### src/rtl/gpio_pkg.sv
// Shared constants and helpers for the GPIO peripheral.
// Register offsets are byte offsets within the 32-byte window.
package gpio_pkg;

    localparam int GPIO_WIN_BYTES = 32;

    localparam logic [4:0] GPIO_OFF_OUT    = 5'h00;
    localparam logic [4:0] GPIO_OFF_DIR    = 5'h04;
    localparam logic [4:0] GPIO_OFF_IN     = 5'h08;
    localparam logic [4:0] GPIO_OFF_SET    = 5'h0C;
    localparam logic [4:0] GPIO_OFF_CLR    = 5'h10;
    localparam logic [4:0] GPIO_OFF_TGL    = 5'h14;
    localparam logic [4:0] GPIO_OFF_IRQ_EN = 5'h18;
    localparam logic [4:0] GPIO_OFF_PEND   = 5'h1C;

    function automatic logic [31:0] be_mask(input logic [3:0] be);
        return {{8{be[3]}}, {8{be[2]}}, {8{be[1]}}, {8{be[0]}}};
    endfunction

endpackage

### src/rtl/gpio_sync.sv
// Multi-stage input synchronizer for the GPIO pads.
// Output q is the last stage of an IN_SYNC-deep flop chain.
module gpio_sync #(
    parameter int N       = 8,
    parameter int IN_SYNC = 2
) (
    input  logic         clk,
    input  logic         rst,
    input  logic [N-1:0] d,
    output logic [N-1:0] q
);

    logic [N-1:0] chain [IN_SYNC];

    always_ff @(posedge clk or posedge rst) begin
        if (rst) begin
            for (int i = 0; i < IN_SYNC; i++) begin
                chain[i] <= '0;
            end
        end else begin
            chain[0] <= d;
            for (int i = 1; i < IN_SYNC; i++) begin
                chain[i] <= chain[i-1];
            end
        end
    end

    assign q = chain[IN_SYNC-1];

endmodule

### src/rtl/gpio_periph.sv
// Memory-mapped GPIO block with set/clear/toggle and edge interrupts.
// Interrupt logic is present only when GPIO_IRQ_EN is defined.
module gpio_periph #(
    parameter int                N       = 8,
    parameter int                ADDR_W  = 10,
    parameter logic [ADDR_W-1:0] BASE    = 10'h380,
    parameter int                IN_SYNC = 2
) (
    input  logic              clk,
    input  logic              rst,
    input  logic [ADDR_W-1:0] address,
    input  logic [31:0]       data_in,
    input  logic [3:0]        width,
    input  logic              write,
    output logic [31:0]       data_out,
    input  logic [N-1:0]      gpio_in,
    output logic [N-1:0]      gpio_out,
    output logic [N-1:0]      gpio_oe,
    output logic              irq
);

    import gpio_pkg::*;

    logic          sel;
    logic          wr_en;
    logic [4:0]    off;
    logic [31:0]   mask32;
    logic [31:0]   be_bits;
    logic [N-1:0]  wmask;
    logic [N-1:0]  wdat;
    logic [N-1:0]  out_q;
    logic [N-1:0]  dir_q;
    logic [N-1:0]  in_s;
    logic [31:0]   rd;
    logic          unused_bits;

    assign sel     = address[ADDR_W-1:5] == BASE[ADDR_W-1:5];
    assign off     = {address[4:2], 2'b00};
    assign wr_en   = write & sel;
    assign mask32  = be_mask(width);
    assign be_bits = data_in & mask32;
    assign wmask   = mask32[N-1:0];
    assign wdat    = be_bits[N-1:0];

    // Lanes above N and the byte-lane address bits carry no state.
    assign unused_bits = ^{be_bits, mask32, address[1:0]};

    gpio_sync #(
        .N       (N),
        .IN_SYNC (IN_SYNC)
    ) u_sync (
        .clk (clk),
        .rst (rst),
        .d   (gpio_in),
        .q   (in_s)
    );

    always_ff @(posedge clk or posedge rst) begin
        if (rst) begin
            out_q <= '0;
            dir_q <= '0;
        end else if (wr_en) begin
            unique case (off)
                GPIO_OFF_OUT: out_q <= (out_q & ~wmask) | wdat;
                GPIO_OFF_DIR: dir_q <= (dir_q & ~wmask) | wdat;
                GPIO_OFF_SET: out_q <= out_q | wdat;
                GPIO_OFF_CLR: out_q <= out_q & ~wdat;
                GPIO_OFF_TGL: out_q <= out_q ^ wdat;
                default: ;
            endcase
        end
    end

    assign gpio_out = out_q;
    assign gpio_oe  = dir_q;

`ifdef GPIO_IRQ_EN
    logic [N-1:0] en_q;
    logic [N-1:0] pend_q;
    logic [N-1:0] in_d;
    logic [N-1:0] rise;
    logic [N-1:0] clr;
    logic         irq_q;

    assign rise = in_s & ~in_d;
    assign clr  = (wr_en && off == GPIO_OFF_PEND) ? wdat : '0;

    // A new edge overrides a simultaneous W1C of the same bit.
    always_ff @(posedge clk or posedge rst) begin
        if (rst) begin
            en_q   <= '0;
            pend_q <= '0;
            in_d   <= '0;
            irq_q  <= 1'b0;
        end else begin
            in_d   <= in_s;
            pend_q <= (pend_q & ~clr) | rise;
            irq_q  <= |(pend_q & en_q);
            if (wr_en && off == GPIO_OFF_IRQ_EN) begin
                en_q <= (en_q & ~wmask) | wdat;
            end
        end
    end

    assign irq = irq_q;
`else
    assign irq = 1'b0;
`endif

    always_comb begin
        rd = '0;
        unique case (off)
            GPIO_OFF_OUT:    rd[N-1:0] = out_q;
            GPIO_OFF_DIR:    rd[N-1:0] = dir_q;
            GPIO_OFF_IN:     rd[N-1:0] = in_s;
`ifdef GPIO_IRQ_EN
            GPIO_OFF_IRQ_EN: rd[N-1:0] = en_q;
            GPIO_OFF_PEND:   rd[N-1:0] = pend_q;
`endif
            default: ;
        endcase
    end

    always_ff @(posedge clk or posedge rst) begin
        if (rst) begin
            data_out <= '0;
        end else begin
            data_out <= sel ? rd : '0;
        end
    end

endmodule

### config.mk
export PLATFORM = asap7
export DESIGN_NAME = gpio_periph
export DESIGN_NICKNAME = d
export VERILOG_FILES = /design/src/rtl/gpio_pkg.sv /design/src/rtl/gpio_sync.sv /design/src/rtl/gpio_periph.sv
export SDC_FILE = /design/constraint.sdc
export NUM_CORES = 1
export LEC_CHECK = 0
export BUFFER_PORTS_ARGS = -buffer_cell BUFx2_ASAP7_75t_R
export CORE_ASPECT_RATIO = 0.5
export CORE_MARGIN = 2
export CORE_UTILIZATION = 45
export CORNER = BC
export DETAILED_ROUTE_END_ITERATION = 8
export GPL_ROUTABILITY_DRIVEN = 0
export PLACE_DENSITY = 0.78
export SYNTH_ARGS = -nofsm -noshare
export SYNTH_HDL_FRONTEND = slang
export SYNTH_SLANG_ARGS = --single-unit
### constraint.sdc
# times in ps, capacitances in fF
create_clock -name clk -period 130 [get_ports clk]
set_input_delay 0 -clock clk [delete_from_list [all_inputs] [get_ports clk]]
set_output_delay 0 -clock clk [all_outputs]
set_load 5 [all_outputs]
==> results of run 1 <==
## area by class of cell
class                   instances  share of cell area, %
repair buffers                153                   26.9
flip-flops and latches         40                   31.2
inverters                      36                   3.60
well taps                      44                   2.64
clock buffers                   6                   1.41
multi-input cells             113                   28.1
tie cells                      65                   5.85
clock inverters                 2                  0.360
## tightest hold or removal path, cell delays in order
cell and delay (ps):
BUFx2 12, BUFx3 19, AOI21x1 10, OA31x2 16
## stage by stage
stage	hold WS, ps	utilization, %	setup TNS, ps	cells	area, um^2
after floorplan	-9.97	-	-81.7	294	36.7
after global placement	1.07	57.1	-7.85	380	41.4
after detailed placement	1.15	57.1	-17.2	380	41.4
after CTS	0.0950	65.8	-18.5	455	47.7
after global routing	1.08	67.1	-51.9	459	48.6
final	0.572	67.1	-37.1	459	48.6
## layer usage
metal / vias up / GRT usage [%] / wire length (um)
M3: 295 / 13.3 / 434
M6: 0 / 0 / 0
M7: - / 0 / 0
M1: 1069 / - / -
M2: 1530 / 13.2 / 292
M5: 0 / 2.21 / 49
M4: 48 / 2.98 / 141
## what timing repair did
item / in CTS / in global routing
resized for setup: 17 / 15
endpoints found under the hold margin: 72 / 1
hold buffers: 62 / 1
endpoints found under the setup margin: 14 / 18
setup buffers: 5 / 3
pin swaps: 5 / 5
## flip-flops by register name, summed over array words and instances (netlist names)
name,cells
gpio_oe,8
u_sync.q,8
u_sync.chain,8
gpio_out,8
data_out,8
## cells in the mapped netlist, drive strengths merged
library cell / instances
BUF: 40
DFFASRHQN: 40
INV: 36
AO21: 25
AND2: 16
AO32: 16
OR3: 9
AO31: 8
AOI21: 8
OA21: 8
OA31: 8
OAI22: 8
AND5: 2
NAND2: 2
AND4: 1
NAND3: 1
NOR2: 1
TIEHI: 1
TIELO: 1
## how the worst max path moves through the flow
| stage | end | slack, ps | startpoint | cells after the start |
|---|---|---|---|---|
| after floorplan | gpio_out[0]$_DFFE_PP0P_ | -10 | gpio_out[0]$_DFFE_PP0P_ | 4 |
| after detailed placement | gpio_out[4]$_DFFE_PP0P_ | -3 | address[5] | 6 |
| final | gpio_out[5] | -7 | gpio_out[5]$_DFFE_PP0P_ | 3 |
| after global routing | gpio_out[5] | -9 | gpio_out[5]$_DFFE_PP0P_ | 3 |
| after CTS | gpio_out[6] | -5 | gpio_out[6]$_DFFE_PP0P_ | 3 |
| after global placement | gpio_out[5]$_DFFE_PP0P_ | -2 | address[5] | 6 |
## report_power, final
group / switching (W) / internal (W) / leakage, nW
Sequential: 0.0000302 / 0.000372 / 4.41
Clock: 0.000164 / 0.000137 / 0.663
Combinational: 0.000280 / 0.000321 / 18.6
## logic make-up (layout without fill, tap and decap cells)
logic type | count (synthesis) | in the layout
compound gates | 81 | 81
buf+inv | 76 | 197
flops | 40 | 40
other cells | 2 | 65
simple gates | 32 | 32
==> reports/qor_table.md, run 1 <==
| Step | Metric | Value |
|:---|:---|:---|
| outcome | Result of the run | finished with violations |
| outcome | Violated checks | negative setup slack |
| global routing | Pin count of the biggest net entering global routing | 41 |
| hold path | Class of the most critical hold timing path | in2reg |
| global routing | All-layer global routing usage | 6.52% |
| place | Worst-case setup slack after placement | -3.18 ps |
| synthesis | Total of warnings raised by yosys | 1 |
| worst setup path | Most numerous cell on the critical path | BUFx6f |
| worst setup path | Critical R2R Capture | gpio_out[5]$_DFFE_PP0P_ |
| finish | Filler cells | 310 |
| floorplan | DIE HEIGHT | 10.1 um |
| cts | CTS root buf | BUFx4 |
| synthesis | Cells taking the most area after synthesis | DFFASRHQNx1 45%, BUFx2 7.3%, AO21x1 6.5% |
| finish | Area grow syn2layout | 43.7% |
| timing | Worst rel slew slack | 68.8% |
| synthesis | Flip-flop and latch count after synthesis | 40 |
| synthesis | Synthesized-area fraction occupied by ao, oa, aoi and oai cells | 31.3% |
| hold path | End point of the worst hold path | gpio_out[3]$_DFFE_PP0P_ |
| run | Number of maximum-capacitance constraint violations | 0 |
| finish | Fraction of final layout cells sized beyond drive strength 1 | 50.8% |
| global routing | Via count of the first global-routing pass | 2771 |
| synthesis | Netlist area before placement | 33.8 um^2 |
| hold path | Instance count along the most critical hold path | 4 |
| worst setup path | Worst Path Arrival | 137 ps |
| power | Total power divided by cell area | 26800 mW/mm^2 |
| detailed routing | Starting DRT DRC Count | 53 |
| worst setup path | Worst Setup Path Type | reg2out |
| detailed routing | Vias per std cell | 6.41 |
| finish | Multi-input logic area | 13.7 um^2 |
| worst setup path | Buf/Inv on CP | 3 |
| timing | Achievable frequency | 7280 MHz |
| place | Placed wire-length estimate after detailed placement | 638 um |
| worst setup path | Register-to-Register Path Depth | 4 |
| cts | Clock edge transition at the registers on the reported setup and hold paths | 20 ps |
| synthesis | Mean Syn Cell Area | 0.146 um^2 |
| synthesis | Post-synthesis sequential area ratio | 44.8% |
| worst setup path | R2R setup slack | -6 ps |
| worst setup path | Nature of the critical path endpoint | output pin |
| synthesis | Largest family of logic cells by synthesized area | compound AO/OA/AOI/OAI gates |
| timing | Unrepaired setup endpoints after global routing | true |
| cts | Clk Latency, worst-skew pair | 43 ps |
| timing | Number of failing setup endpoints in the final timing report | 11 |
| finish | Commonest cells after routing, fill and taps aside | 106 x BUFx2, 40 x DFFASRHQNx1, 40 x TIEHIx1 |
| timing | Slew at the pin with the worst max-slew slack | 99.7 ps |
| finish | Number of nets in the finished design | 471 |
| worst setup path | Cell family with the largest share of critical-path delay | flip-flops |
| detailed routing | Detailed-route wire length per cell | 2.00 um |
| detailed routing | Drt total wl | 917 um |
| detailed routing | Number of search-and-repair iterations in the first detailed-routing pass | 4 |
| timing | Final period utilization | 106% |
| synthesis | Cell count after synthesis | 231 |
| synthesis | Arithmetic-cell share of the synthesized area counting full adders, half adders and majority gates | 0% |
| floorplan | Core region area | 72.5 um^2 |
| timing | Post-route minimum period | 137 ps |
| floorplan | Die Area | 165 um^2 |
| worst setup path | Data required time of the critical path | 130 ps |
| power | Static Leak | 23.7 nW |
| power | Largest vdd supply drop | 10.8 mV |
| worst setup path | CP Launch Type | flip-flop |
| timing | Final setup skew | 2.77 ps |
| detailed routing | Post-route DRC | 0 |
| worst setup path | Slowest cell on the critical path | DFFASRHQNx1 |
| detailed routing | Number of antenna-violating nets in the routed design | 0 |
| worst setup path | Delay of the slowest critical-path stage | 55 ps |
| detailed routing | Via count | 2942 |
| cts | Largest buffer count on any clock path | 2 |
| finish | Register area | 15.2 um^2 |
| worst setup path | Worst r2r src | gpio_out[5]$_DFFE_PP0P_ |
| cts | Depth of the CTS H-tree | 2 |
| floorplan | Effective utilization at floorplan | 46.7% |
| floorplan | Horizontal die dimension | 16.3 um |
| worst setup path | Critical-path maximum fanout | 3 |
| timing | Final slew viol count | 0 |
| finish | Antenna diode count | 0 |
| synthesis | Library cell occupying the most area in the post-synthesis netlist | DFFASRHQNx1 |
| synthesis | Number of different library cells in the post-synthesis netlist | 22 |
| power | Power Total | 0.00130 W |
| global routing | Global-route wire length before repair | 1380 um |
| global routing | Remaining global-route overflow | 0 |
| worst setup path | Cells traversed along the worst timing path | INVx2 -> BUFx6f -> BUFx6f |
| cts | Number of buffers added by the clock tree synthesis step | 5 |
| cts | Sink count of the clock tree | 40 |
| finish | Most common cell after layout, fill and taps aside | BUFx2 |
| timing | Final worst-path setup slack | -7.43 ps |
| place | Number of buffers added on ports | 51 |
| synthesis | XOR/XNOR Fraction of Synth Area | 0% |
| synthesis | Area fraction in and, or, nand and nor cells after synthesis | 9.09% |
| floorplan | Standard-cell rows | 22 |
| cts | CTS tree | built |
| hold path | Worst min-delay path startpoint | width[0] |
| floorplan | Ports | 106 |
| synthesis | Fraction of synthesized cell area taken by the top area cell type | 44.8% |
| timing | Count of final hold-check violations | 0 |
Power figures use the tool's default switching activity.
==> run 2: changes to the inputs <==
CELL_PAD_IN_SITES_DETAIL_PLACEMENT = 0   (was unset)
CELL_PAD_IN_SITES_GLOBAL_PLACEMENT = 2   (was unset)
CORE_UTILIZATION = 28   (was 45)
PLACE_DENSITY = 0.77   (was 0.78)
==> reports/qor_table.md, run 2 (synthesized netlist as in run 1, its figures left out) <==
| Step | Metric | Value | Delta |
|:---|:---|:---|:---|
| cts | Number of buffers added by the clock tree synthesis step | 5 | unchanged |
| timing | Slew at the pin with the worst max-slew slack | 78.9 ps | was 99.7 ps |
| global routing | Global-route wire length before repair | 1460 um | was 1380 um |
| floorplan | Standard-cell rows | 28 | was 22 |
| finish | Utilization of the core after routing | 42.0% | was 67.1% |
| power | Switching share of power | 35.4% | was 36.3% |
| cts | Largest buffer count on any clock path | 2 | unchanged |
| power | Logic gate share of total power | 46.0% | was 46.1% |
| detailed routing | Number of search-and-repair iterations in the first detailed-routing pass | 3 | was 4 |
| finish | Number of nets in the finished design | 472 | was 471 |
| outcome | Result of the run | finished with violations | unchanged |
| floorplan | Horizontal die dimension | 19.5 um | was 16.3 um |
| detailed routing | Post-route DRC | 0 | unchanged |
| worst setup path | Critical path origin | gpio_out[4]$_DFFE_PP0P_ | was gpio_out[5]$_DFFE_PP0P_ |
| place | Cells after DPL | 390 | was 380 |
| outcome | Violated checks | negative hold slack, negative setup slack | was negative setup slack |
| global routing | All-layer global routing usage | 4.90% | was 6.52% |
| cts | CTS root buf | BUFx4 | unchanged |
| cts | CTS tree | built | unchanged |
| run | Number of maximum-capacitance constraint violations | 0 | unchanged |
| worst setup path | Data required time of the critical path | 130 ps | about the same |
| finish | Most common cell after layout, fill and taps aside | BUFx2 | unchanged |
| detailed routing | Detailed-route wire length per cell | 2.02 um | was 2.00 um |
| floorplan | Core region area | 117 um^2 | was 72.5 um^2 |
| floorplan | Die Area | 230 um^2 | was 165 um^2 |
| worst setup path | Most numerous cell on the critical path | BUFx6f | unchanged |
| global routing | Via count of the first global-routing pass | 2752 | was 2771 |
| finish | Antenna diode count | 0 | unchanged |
| power | Largest vdd supply drop | 5.39 mV | was 10.8 mV |
| global routing | Pin count of the biggest net entering global routing | 25 | was 41 |
| worst setup path | Cells traversed along the worst timing path | INVx2 -> BUFx6f -> BUFx6f | unchanged |
| worst setup path | Worst r2r src | gpio_out[4]$_DFFE_PP0P_ | was gpio_out[5]$_DFFE_PP0P_ |
| floorplan | Effective utilization at floorplan | 29.0% | was 46.7% |
| worst setup path | Buf/Inv on CP | 3 | unchanged |
| timing | Final slew viol count | 0 | unchanged |
| floorplan | Ports | 106 | unchanged |
| timing | Final worst hold slack | -0.677 ps | was 0.572 ps |
| power | Total power divided by cell area | 26700 mW/mm^2 | was 26800 mW/mm^2 |
| place | Number of buffers added on ports | 51 | unchanged |
| power | Static Leak | 23.8 nW | was 23.7 nW |
| worst setup path | Delay of the slowest critical-path stage | 52 ps | was 55 ps |
| worst setup path | CP Launch Type | flip-flop | unchanged |
| worst setup path | Slowest cell on the critical path | DFFASRHQNx1 | unchanged |
| timing | Worst rel slew slack | 75.3% | was 68.8% |
| timing | Number of failing setup endpoints in the final timing report | 4 | was 11 |
| place | Placed wire-length estimate after detailed placement | 699 um | was 638 um |
| worst setup path | Nature of the critical path endpoint | output pin | unchanged |
| detailed routing | Via count | 2862 | was 2942 |
| cts | Sink count of the clock tree | 40 | unchanged |
| power | Net Switching | 0.000463 W | was 0.000474 W |
| power | Flop pwr share | 30.6% | was 30.8% |
| worst setup path | Worst Setup Path Type | reg2out | unchanged |
| cts | Clk Latency, worst-skew pair | 41 ps | was 43 ps |
| finish | Filler-free cell count of the finished design | 471 | was 459 |
| detailed routing | Drt total wl | 950 um | was 917 um |
| floorplan | DIE HEIGHT | 11.8 um | was 10.1 um |
| hold path | Class of the most critical hold timing path | in2async | was in2reg |
| timing | Post-route minimum period | 133 ps | was 137 ps |
| worst setup path | Worst Path Arrival | 133 ps | was 137 ps |
| detailed routing | Vias per std cell | 6.08 | was 6.41 |
| worst setup path | Cell family with the largest share of critical-path delay | flip-flops | unchanged |
| timing | Final period utilization | 102% | was 106% |
| place | Area post-placement | 41.5 um^2 | was 41.4 um^2 |
| timing | Final worst-path setup slack | -2.61 ps | was -7.43 ps |
| timing | Achievable frequency | 7540 MHz | was 7280 MHz |
| timing | Count of final hold-check violations | 3 | was 0 |
| cts | Clock edge transition at the registers on the reported setup and hold paths | 18 ps | was 20 ps |
| cts | Depth of the CTS H-tree | 2 | unchanged |
| power | Internal power | 0.000843 W | was 0.000830 W |
| timing | Unrepaired setup endpoints after global routing | true | unchanged |
| worst setup path | Critical-path maximum fanout | 3 | unchanged |
| global routing | Remaining global-route overflow | 0 | unchanged |
| finish | Area grow syn2layout | 44.8% | was 43.7% |
| power | Fraction of power consumed by the clock network | 23.3% | was 23.1% |
| finish | Fraction of final layout cells sized beyond drive strength 1 | 50.8% | unchanged |
| detailed routing | Starting DRT DRC Count | 86 | was 53 |
| finish | Commonest cells after routing, fill and taps aside | 105 x BUFx2, 40 x DFFASRHQNx1, 40 x TIEHIx1 | was 106 x BUFx2, 40 x DFFASRHQNx1, 40 x TIEHIx1 |
| finish | Area of all placed cells without fillers | 49.0 um^2 | was 48.6 um^2 |
| detailed routing | Number of antenna-violating nets in the routed design | 0 | unchanged |
| timing | Final setup skew | 1.62 ps | was 2.77 ps |
run 2: changes by cell type in the layout (fill, tap and decap cells not counted):
| cell | before | now |
|---|---|---|
| BUFx12 | 0 | 1 |
| BUFx2 | 106 | 105 |
| BUFx3 | 26 | 29 |
| BUFx6f | 21 | 20 |
| BUFx8 | 1 | 0 |
| INVx3 | 1 | 0 |
| INVx4 | 0 | 1 |
| INVx5 | 2 | 1 |
run 2: worst paths after layout:
path	endpoint	slack, ps	cells after the start
max in group asynchronous	gpio_oe[4]$_DFFE_PP0P_	107	5
max	gpio_out[4]	-3	3
min	data_out[6]$_DFF_PP0_	-0.7	5
min reg2reg	u_sync.q[7]$_DFF_PP0_	31	1
min in group clk	data_out[3]$_DFF_PP0_	1	4
max reg2reg	gpio_out[4]$_DFFE_PP0P_	-2	4
run 2: metrics by stage:
step | setup TNS (ps) | total power [W] | setup slack, ps
3_3_place_gp | -35.9 | 0.000847 | -5.41
3_5_place_dp | -62.9 | 0.000853 | -7.58
4_1_cts | -3.70 | 0.00126 | -2.35
6_report | -6.27 | 0.00131 | -2.61
2_1_floorplan | -81.7 | 0.000729 | -10.3
5_1_grt | -35.3 | 0.00135 | -5.79
run 2: routing by layer:
layer / vias up / GRT usage (%) / routed length (um)
M7: - / 0 / 0
M6: 0 / 0 / 0
M3: 197 / 9.61 / 437
M4: 45 / 2.19 / 111
M2: 1550 / 10.4 / 354
M1: 1070 / - / -
M5: 0 / 1.69 / 47
run 2: final cells by class:
class / instances / area [um^2]
inverters: 36 / 1.75
tie cells: 65 / 2.84
clock inverters: 1 / 0.0875
repair buffers: 154 / 13.1
well taps: 56 / 1.63
clock buffers: 6 / 0.744
multi-input cells: 113 / 13.7
flip-flops and latches: 40 / 15.2
fillers: 617 / 67.8
run 2: timing repair:
item	in CTS	in global routing
hold buffers	62	0
setup buffers	8	4
endpoints found under the hold margin	72	0
resized for setup	19	13
pin swaps	2	4
endpoints found under the setup margin	15	17
run 2: power groups by stage:
stage | combinational [W] | clock, W | sequential (W)
2_1_floorplan | 0.000311 | 0 | 0.000418
4_1_cts | 0.000548 | 0.000309 | 0.000400
3_5_place_dp | 0.000433 | 0 | 0.000420
5_1_grt | 0.000624 | 0.000320 | 0.000401
3_3_place_gp | 0.000428 | 0 | 0.000419
6_report | 0.000601 | 0.000305 | 0.000400
run 2: worst register-to-register path, stage by stage (launching register included):
cell and delay (ps):
DFFASRHQNx1 52, BUFx3 19, AO21x1 12, AO32x1 19
OA31x2 19
